## src/rtl/pc_unit_param.sv

```systemverilog
// pc_unit_param: parametrised fetch program counter for the RISC-V core.
// After reset the PC is held at RESET_VECTOR for BOOT_CYCLES edges (BOOT), and
// then advances every edge (RUN) with priority trap > stall > sequential/redirect.
// A redirect to a misaligned target is diverted to the trap vector. It raises a
// one-cycle MisalignFlt pulse and records the target in FaultAddr.
// Optional feature macro: PC_STATS_EN builds the saturating RedirCnt/StallCnt
// counters. When the macro is undefined, both counter outputs are tied to zero.
module pc_unit_param #(
  parameter int              XLEN         = 32,
  parameter logic [XLEN-1:0] RESET_VECTOR = '0,
  parameter int              BOOT_CYCLES  = 2,
  parameter int              CNT_W        = 32
) (
  input  logic             CLK,
  input  logic             Reset,
  input  logic             Stall,
  input  logic [1:0]       PCSrc,
  input  logic [XLEN-1:0]  PCTarget,
  input  logic [XLEN-1:0]  ALUResult,
  input  logic [XLEN-1:0]  TrapVector,
  output logic [XLEN-1:0]  PC,
  output logic [XLEN-1:0]  PCPlus4,
  output logic             PCValid,
  output logic             MisalignFlt,
  output logic [XLEN-1:0]  FaultAddr,
  output logic [CNT_W-1:0] RedirCnt,
  output logic [CNT_W-1:0] StallCnt
);

  localparam int              BW        = (BOOT_CYCLES > 1) ? $clog2(BOOT_CYCLES) : 1;
  localparam logic [BW-1:0]   BOOT_LAST = BW'(BOOT_CYCLES - 1);
  localparam logic [BW-1:0]   BOOT_ONE  = BW'(1);
  localparam logic [XLEN-1:0] PC_INC    = XLEN'(4);
  localparam logic [XLEN-1:0] ALU_MASK  = ~(XLEN'(1));
  localparam logic [XLEN-1:0] TRAP_MASK = ~(XLEN'(3));

  typedef enum logic [0:0] {
    S_BOOT = 1'b0,
    S_RUN  = 1'b1
  } state_t;

  state_t          r_state;
  state_t          w_state_next;
  logic [BW-1:0]   r_boot_cnt;
  logic [BW-1:0]   w_boot_cnt_next;
  logic [XLEN-1:0] r_pc;
  logic [XLEN-1:0] w_pc_next;
  logic            r_misalign;
  logic            w_misalign;
  logic [XLEN-1:0] r_fault;
  logic [XLEN-1:0] w_fault_next;
  logic [XLEN-1:0] w_pc_plus4;
  logic [XLEN-1:0] w_tgt;
  logic [XLEN-1:0] w_trap_pc;

  // The JALR target always has bit 0 cleared. The trap handler is always word aligned.
  assign w_pc_plus4 = r_pc + PC_INC;
  assign w_tgt      = (PCSrc == 2'b01) ? PCTarget : (ALUResult & ALU_MASK);
  assign w_trap_pc  = TrapVector & TRAP_MASK;

  // Boot/run sequencing: count BOOT_CYCLES edges, then stay in RUN until reset.
  always_comb begin
    w_state_next    = r_state;
    w_boot_cnt_next = r_boot_cnt;
    case (r_state)
      S_BOOT: begin
        if (r_boot_cnt == BOOT_LAST) begin
          w_state_next = S_RUN;
        end else begin
          w_boot_cnt_next = r_boot_cnt + BOOT_ONE;
        end
      end
      S_RUN: begin
        w_state_next = S_RUN;
      end
      default: begin
        w_state_next    = S_BOOT;
        w_boot_cnt_next = '0;
      end
    endcase
  end

  // Next-PC selection with trap > stall > sequential/redirect priority; misalign detection.
  always_comb begin
    w_pc_next    = r_pc;
    w_misalign   = 1'b0;
    w_fault_next = r_fault;
    if (r_state == S_RUN) begin
      if (PCSrc == 2'b11) begin
        w_pc_next = w_trap_pc;
      end else if (Stall) begin
        w_pc_next = r_pc;
      end else if (PCSrc == 2'b00) begin
        w_pc_next = w_pc_plus4;
      end else if (w_tgt[1:0] != 2'b00) begin
        w_pc_next    = w_trap_pc;
        w_misalign   = 1'b1;
        w_fault_next = w_tgt;
      end else begin
        w_pc_next = w_tgt;
      end
    end else begin
      w_pc_next = RESET_VECTOR;
    end
  end

  // State, PC and fault registers; reset clears everything at once.
  always_ff @(posedge CLK or posedge Reset) begin
    if (Reset) begin
      r_state    <= S_BOOT;
      r_boot_cnt <= '0;
      r_pc       <= RESET_VECTOR;
      r_misalign <= 1'b0;
      r_fault    <= '0;
    end else begin
      r_state    <= w_state_next;
      r_boot_cnt <= w_boot_cnt_next;
      r_pc       <= w_pc_next;
      r_misalign <= w_misalign;
      r_fault    <= w_fault_next;
    end
  end

  assign PC          = r_pc;
  assign PCPlus4     = w_pc_plus4;
  assign PCValid     = (r_state == S_RUN);
  assign MisalignFlt = r_misalign;
  assign FaultAddr   = r_fault;

`ifdef PC_STATS_EN
  localparam logic [CNT_W-1:0] CNT_ONE = CNT_W'(1);

  logic             w_redirect;
  logic             w_stall_evt;
  logic [CNT_W-1:0] r_redir_cnt;
  logic [CNT_W-1:0] r_stall_cnt;

  // Classify the current RUN edge: redirect load (01/10/11) or stalled hold.
  always_comb begin
    w_redirect  = 1'b0;
    w_stall_evt = 1'b0;
    if (r_state == S_RUN) begin
      w_redirect  = (PCSrc == 2'b11) || (!Stall && (PCSrc != 2'b00));
      w_stall_evt = Stall && (PCSrc != 2'b11);
    end else begin
      w_redirect  = 1'b0;
      w_stall_evt = 1'b0;
    end
  end

  // Saturating statistics counters.
  always_ff @(posedge CLK or posedge Reset) begin
    if (Reset) begin
      r_redir_cnt <= '0;
      r_stall_cnt <= '0;
    end else begin
      if (w_redirect && (r_redir_cnt != '1)) begin
        r_redir_cnt <= r_redir_cnt + CNT_ONE;
      end
      if (w_stall_evt && (r_stall_cnt != '1)) begin
        r_stall_cnt <= r_stall_cnt + CNT_ONE;
      end
    end
  end

  assign RedirCnt = r_redir_cnt;
  assign StallCnt = r_stall_cnt;
`else
  assign RedirCnt = '0;
  assign StallCnt = '0;
`endif

endmodule

```

## config.mk

```make
export PLATFORM = asap7
export DESIGN_NAME = pc_unit_param
export DESIGN_NICKNAME = d
export VERILOG_FILES = /design/src/rtl/pc_unit_param.sv
export SDC_FILE = /design/constraint.sdc
export NUM_CORES = 1
export LEC_CHECK = 0
export ABC_CLOCK_PERIOD_IN_PS = 650
export BUFFER_PORTS_ARGS = -buffer_cell BUFx2_ASAP7_75t_R
export CORE_MARGIN = 1
export CORE_UTILIZATION = 25
export CORNER = TC
export CTS_CLUSTER_SIZE = 12
export DETAILED_ROUTE_END_ITERATION = 8
export PLACE_DENSITY = 0.61
export SLEW_MARGIN = 20
export SYNTH_ARGS = -nofsm -noshare
export SYNTH_HDL_FRONTEND = slang
export SYNTH_SLANG_ARGS = --single-unit
export TNS_END_PERCENT = 10
```

## constraint.sdc

```tcl
# times in ps, capacitances in fF
create_clock -name CLK -period 650 [get_ports CLK]
set_input_delay 32.5 -clock CLK [delete_from_list [all_inputs] [get_ports CLK]]
set_output_delay 32.5 -clock CLK [all_outputs]
set_load 3 [all_outputs]
```

==> results of run 1 <==
## per-stage QoR
stage / total power [mW] / instance area [µm²]
2_1_floorplan: 0.296 / 80.5
3_3_place_gp: 0.349 / 90.4
3_5_place_dp: 0.351 / 90.7
4_1_cts: 0.453 / 93.0
5_1_grt: 0.468 / 93.0
6_report: 0.451 / 93.0
## layout make-up
type,count,area share [%]
Multi-Input combinational cell,374,41.8
Sequential cell,65,26.5
Inverter,70,3.31
Clock buffer,16,2.26
Tap cell,126,3.95
Tie cell,133,6.26
Timing Repair Buffer,200,15.9
## power groups by stage
stage | combinational (mW) | sequential (mW) | clock (mW)
floorplan | 0.150 | 0.146 | 0
global placement | 0.201 | 0.149 | 0
detailed placement | 0.202 | 0.149 | 0
CTS | 0.202 | 0.146 | 0.105
global route | 0.211 | 0.148 | 0.109
finish | 0.201 | 0.146 | 0.103
## state kept, by name (all words and copies together) (netlist names)
signal	cells
FaultAddr	32
MisalignFlt	1
PC	30
PCValid	1
r_boot_cnt	1
## final timing paths
check                              end  slack (ps)  depth (start not counted)
setup / recovery           PCPlus4[23]         225                          5
hold / removal                  PC[15]           7                          3
setup reg to reg                PC[28]         265                          4
hold reg to reg             r_boot_cnt          55                          1
max in group asynchronous       PC[14]         572                          3
min in group asynchronous  MisalignFlt          19                          3
## worst reg2reg max path, delay by kind of cell (launching register included)
kind,cells,stage delay [ps]
simple gates,2,153
buf+inv,1,80
compound gates,1,62
flops,1,76
## cell usage in the layout, fill, tap and decap left out, types with 2 or more instances in the layout
cell type	count
OA22x2	6
INVx1	69
OR3x1	28
XNOR2x1	2
AO222x2	8
AO32x1	4
BUFx10	2
OR5x1	4
DFFASRHQNx1	65
OR2x2	48
AO221x1	6
BUFx8	4
AND2x2	16
AO22x1	4
AOI21x1	2
BUFx2	194
BUFx4	9
TIELOx1	68
BUFx3	5
NAND2x1	15
OR4x1	12
OAI21x1	7
NOR3x1	2
AND3x1	34
OA211x2	13
AND4x1	2
TIEHIx1	65
OA21x2	82
XNOR2x2	21
AO21x1	49
BUFx6f	2
NOR2x1	3
## cells by family after synthesis
group	Yosys count
compound gates	184
buf+inv	179
simple gates	166
flops	65
xor+xnor	24
other cells	2
## metal layers
metal  up-vias  track usage (%)  share of wire [%]
M1        2376                -                  -
M2        3505             18.3                 39
M3         516             14.1                 42
M4         180             3.16                 10
M5           0             4.61                8.9
M6           0                0                  0
M7           -                0                  0
==> impl_metrics.env, run 1 <==
export IMPL_via_count=6577
export IMPL_comb_power_share_pct=44.6
export IMPL_hpwl_um=2030
export IMPL_critPathLaunchType="register"
export IMPL_core_um2=293
export IMPL_wl_m4_um=267
export IMPL_hold_buffers=2
export IMPL_pwr_share_clk_pct=22.9
export IMPL_ys_top_cells_by_area="DFFASRHQNx1 33%, OA21x2 11%, BUFx2 10%, AO21x1 5.7%, OR2x2 5.6%"
export IMPL_postSynthRegisterBits=65
export IMPL_grt_pass1_vias=6139
export IMPL_max_clock_path_buffers=2
export IMPL_clkSinkCount=65
export IMPL_post_synth_cell_area_avg_um2=0.121
export IMPL_critical_path_top_delay_family="simple AND/OR/NAND/NOR gates"
export IMPL_layout_cells_non_filler=984
export IMPL_cts_made_buffers=9
export IMPL_synth_fa_ha_area_share_pct=0
export IMPL_hold_class="in -> reg"
export IMPL_synth_common_cells="106 x BUFx2, 82 x OA21x2, 70 x INVx1"
export IMPL_grt_usage_pct=8.09
export IMPL_die_x_um=19.3
export IMPL_startpoint="PC[2]"
export IMPL_cpMaxStageDelayCell="DFFASRHQNx1"
export IMPL_post_route_period_util_pct=65.4
export IMPL_regArea_um2=24.6
export IMPL_grt_max_degree=66
export IMPL_setup_tns_ps=0
export IMPL_drive_gt1_share_pct=48.3
export IMPL_dieArea_um2=372
export IMPL_rsz0062_at_grt="false"
export IMPL_num_rows=63
export IMPL_h_tree_depth=3
export IMPL_worstMarginPinSlew_ps=223
export IMPL_antenna_cells=0
export IMPL_clkTransAtPathRegs_ps=25
export IMPL_cts_resized=0
export IMPL_cellPowerDensity_mw_per_mm2=4850
export IMPL_syn_area_um2=74.8
export IMPL_layout_nets=954
export IMPL_crit_required_ps=618
export IMPL_drv_slew=0
export IMPL_clock_root_buffer="BUFx4"
export IMPL_yosysSeqAreaShare_pct=33.0
export IMPL_p_sw_uw=169
export IMPL_start_util_pct=25.5
export IMPL_fin_util_pct=31.7
export IMPL_fillers=1521
export IMPL_path_class="reg -> out"
export IMPL_min_from="TrapVector[15]"
export IMPL_synthSimpleGateAreaFrac_pct=20.2
export IMPL_worstPathArrival_ps=393
export IMPL_fin_ws_ps=225
export IMPL_routed_wl_um=2550
export IMPL_dr_wl_m3_um=1070
export IMPL_maxCapViolations=0
export IMPL_swShare_pct=37.5
export IMPL_hold_viol_final=0
export IMPL_ir_worst_vdd_uv=921
export IMPL_io_pins=263
export IMPL_die_h_um=19.3
export IMPL_pwr_share_seq_pct=32.4
export IMPL_grt_pass1_wl_um=3600
export IMPL_yosysWarnings=1
export IMPL_ant_nets=0
export IMPL_wl_m2_um=981
export IMPL_p_int_uw=281
export IMPL_power_leakage_nw=64.2
export IMPL_r2r_start="PCValid"
export IMPL_syn_instance_count=620
export IMPL_synth_comb_area_leader="compound AO/OA/AOI/OAI gates"
export IMPL_yosysMostFrequentCell="BUFx2"
export IMPL_finClkSkew_ps=4.81
export IMPL_end_kind="output pin"
export IMPL_synth_compound_area_share_pct=26.6
export IMPL_crit_path_cell_trace="OR5x1 -> OR3x1 -> OR3x1 -> XNOR2x2 -> BUFx2"
export IMPL_pre_cts_ws_ps=185
export IMPL_dr_pass1_iters=4
export IMPL_max_stage_delay_ps=83
export IMPL_synth_xor_area_share_pct=5.19
export IMPL_hold_ws_ps=6.62
export IMPL_status="finished clean"
export IMPL_yosysTopAreaCellShare_pct=33.0
export IMPL_cts_setup_buffers=0
export IMPL_overflow=0
export IMPL_multi_input_area_um2=38.9
export IMPL_relSlewSlack_pct=30.3
export IMPL_insertion_delay_ps=64
export IMPL_synth_top_area_cell="DFFASRHQNx1"
export IMPL_synthArstFlopShare_pct=100
export IMPL_ys_flop_type="DFFASRHQNx1"
export IMPL_cts_tree="done"
export IMPL_max_freq_mhz=2350
export IMPL_place_gp_congestion=0.553
export IMPL_cp_max_fo=10
export IMPL_placedCellCount=966
export IMPL_via_per_inst=6.68
export IMPL_yosys_cell_types_count=35
export IMPL_wire_per_inst_um=2.59
export IMPL_first_iter_violations=200
export IMPL_cp_common_cell="OR3x1"
export IMPL_setup_viol=0
export IMPL_port_buffer_count=191
export IMPL_synthToLayoutAreaGrowth_pct=24.4
export IMPL_drc=0
export IMPL_crit_buf_inv=1
export IMPL_fin_crit_ps=425
Power figures use the tool's default switching activity.
==> run 2, diff against run 1 <==
--- a/config.mk
+++ b/config.mk
@@ -5,7 +5,7 @@
 export SDC_FILE = /design/constraint.sdc
 export NUM_CORES = 1
 export LEC_CHECK = 0
-export ABC_CLOCK_PERIOD_IN_PS = 650
+export ABC_CLOCK_PERIOD_IN_PS = 444
 export BUFFER_PORTS_ARGS = -buffer_cell BUFx2_ASAP7_75t_R
 export CORE_MARGIN = 1
 export CORE_UTILIZATION = 25
==> constraint.sdc (replaced) <==
# times in ps, capacitances in fF
create_clock -name CLK -period 444 [get_ports CLK]
set_input_delay 22.2 -clock CLK [delete_from_list [all_inputs] [get_ports CLK]]
set_output_delay 22.2 -clock CLK [all_outputs]
set_load 3 [all_outputs]
==> impl_metrics.env, run 2 (same netlist as run 1, synthesis figures left out) <==
export IMPL_status="finished clean"
export IMPL_p_sw_uw=247
export IMPL_cellPowerDensity_mw_per_mm2=6750
export IMPL_ir_worst_vdd_uv=1500
export IMPL_clkTransAtPathRegs_ps=22
export IMPL_cp_max_fo=10
export IMPL_finClkSkew_ps=4.50
export IMPL_critical_path_top_delay_family="simple AND/OR/NAND/NOR gates"
export IMPL_overflow=0
export IMPL_dieArea_um2=372
export IMPL_worstPathArrival_ps=382
export IMPL_fillers=1525
export IMPL_cts_resized=0
export IMPL_max_freq_mhz=2470
export IMPL_p_int_uw=386
export IMPL_h_tree_depth=3
export IMPL_clkSinkCount=65
export IMPL_startpoint="PC[2]"
export IMPL_grt_pass1_vias=6286
export IMPL_antenna_cells=0
export IMPL_die_x_um=19.3
export IMPL_hold_class="in -> reg"
export IMPL_insertion_delay_ps=63
export IMPL_io_pins=263
export IMPL_grt_max_degree=66
export IMPL_maxCapViolations=0
export IMPL_synthToLayoutAreaGrowth_pct=25.6
export IMPL_comb_power_share_pct=46.9
export IMPL_setup_viol=0
export IMPL_num_rows=63
export IMPL_cp_common_cell="OR3x1"
export IMPL_max_stage_delay_ps=80
export IMPL_swShare_pct=39.0
export IMPL_multi_input_area_um2=38.9
export IMPL_cts_made_buffers=9
export IMPL_start_util_pct=25.5
export IMPL_drive_gt1_share_pct=49.4
export IMPL_grt_pass1_wl_um=3610
export IMPL_port_buffer_count=191
export IMPL_cpMaxStageDelayCell="DFFASRHQNx1"
export IMPL_place_gp_congestion=0.564
export IMPL_max_clock_path_buffers=2
export IMPL_drc=0
export IMPL_pwr_share_clk_pct=19.4
export IMPL_clock_root_buffer="BUFx4"
export IMPL_r2r_slack_ps=86
export IMPL_path_class="reg -> out"
export IMPL_ant_nets=0
export IMPL_post_route_period_util_pct=91.1
export IMPL_drv_slew=0
export IMPL_power_leakage_nw=65.0
export IMPL_crit_required_ps=422
export IMPL_worstMarginPinSlew_ps=224
export IMPL_cts_tree="done"
export IMPL_hold_viol_final=0
export IMPL_via_per_inst=6.56
export IMPL_routed_wl_um=2540
export IMPL_layout_nets=974
export IMPL_dr_pass1_iters=4
export IMPL_wire_per_inst_um=2.53
export IMPL_pwr_share_seq_pct=33.7
export IMPL_relSlewSlack_pct=30.0
export IMPL_grt_usage_pct=8.10
export IMPL_via_count=6584
export IMPL_core_um2=293
export IMPL_largest_register_ffs=32
export IMPL_fin_crit_ps=405
export IMPL_r2r_start="PC[2]"
export IMPL_first_iter_violations=193
export IMPL_pre_cts_ws_ps=64.4
export IMPL_end_kind="output pin"
export IMPL_regArea_um2=24.6
export IMPL_power_total_uw=634
export IMPL_crit_buf_inv=1
export IMPL_critPathLaunchType="register"
export IMPL_setup_tns_ps=0
export IMPL_die_h_um=19.3
export IMPL_hpwl_um=2040
export IMPL_final_cell_mix="212 x BUFx2, 82 x OA21x2, 69 x INVx1, 68 x TIELOx1"
export IMPL_min_from="ALUResult[28]"
export IMPL_crit_path_cell_trace="OR5x1 -> OR3x1 -> OR3x1 -> XNOR2x2 -> BUFx2"
export IMPL_layout_commonest_cell="BUFx2"
export IMPL_rsz0062_at_grt="false"
export IMPL_fin_ws_ps=39.5
## run 2: cell count changes in the layout (fill, tap and decap cells not counted), sizes merged
| cell | delta |
|---|---|
| BUF | +17 |
| INV | +2 |
## run 2: stage by stage
step	cell area [µm²]	util [%]	hold WS (ps)	std cells
floorplan	80.5	-	35.7	751
global placement	90.9	31.0	53.5	969
detailed placement	90.9	31.0	54.4	969
CTS	93.5	31.9	0.310	997
global route	93.9	32.0	0.0855	1003
finish	93.9	32.0	2.97	1003
## run 2: worst paths after layout
path	cells after the start	to
worst max-delay path	5	PCPlus4[23]
worst min-delay path	3	FaultAddr[28]
worst max register to register	6	PC[24]
worst min register to register	1	PCValid
max in group asynchronous	3	FaultAddr[31]
min in group asynchronous	3	FaultAddr[30]
## run 2: final cells by class
| class | count | area share, % |
|---|---|---|
| Tap cell | 126 | 3.91 |
| Clock inverter | 2 | 0.155 |
| Tie cell | 133 | 6.20 |
| Timing Repair Buffer | 220 | 17.3 |
| Multi-Input combinational cell | 374 | 41.4 |
| Inverter | 70 | 3.28 |
| Clock buffer | 13 | 1.54 |
| Sequential cell | 65 | 26.2 |
## run 2: timing repair
| action | CTS | global route |
|---|---|---|
| setup endpoints to repair | 0 | 0 |
| hold endpoints to repair | 11 | 6 |
| hold buffers | 13 | 6 |
| setup buffers | 0 | 0 |
## run 2: per-layer routing
metal	global-route usage, %	routed length (µm)	vias up
M1	-	-	2414
M2	17.5	937	3515
M3	14.2	1070	485
M4	4.13	304	170
M5	4.47	223	0
M6	0	0	0
M7	0	0	-
## run 2: tightest hold or removal path: cells and delay by family
kind                   cells  cell delay, ps
AO/OA/AOI/OAI              2              44
buffers and inverters      1              16
## run 2: power by group through the flow
stage               registers (mW)  logic [mW]  clock network [mW]
floorplan                    0.213       0.220                   0
global placement             0.218       0.295                   0
detailed placement           0.218       0.296                   0
CTS                          0.214       0.299               0.125
global route                 0.216       0.313               0.131
finish                       0.214       0.297               0.123
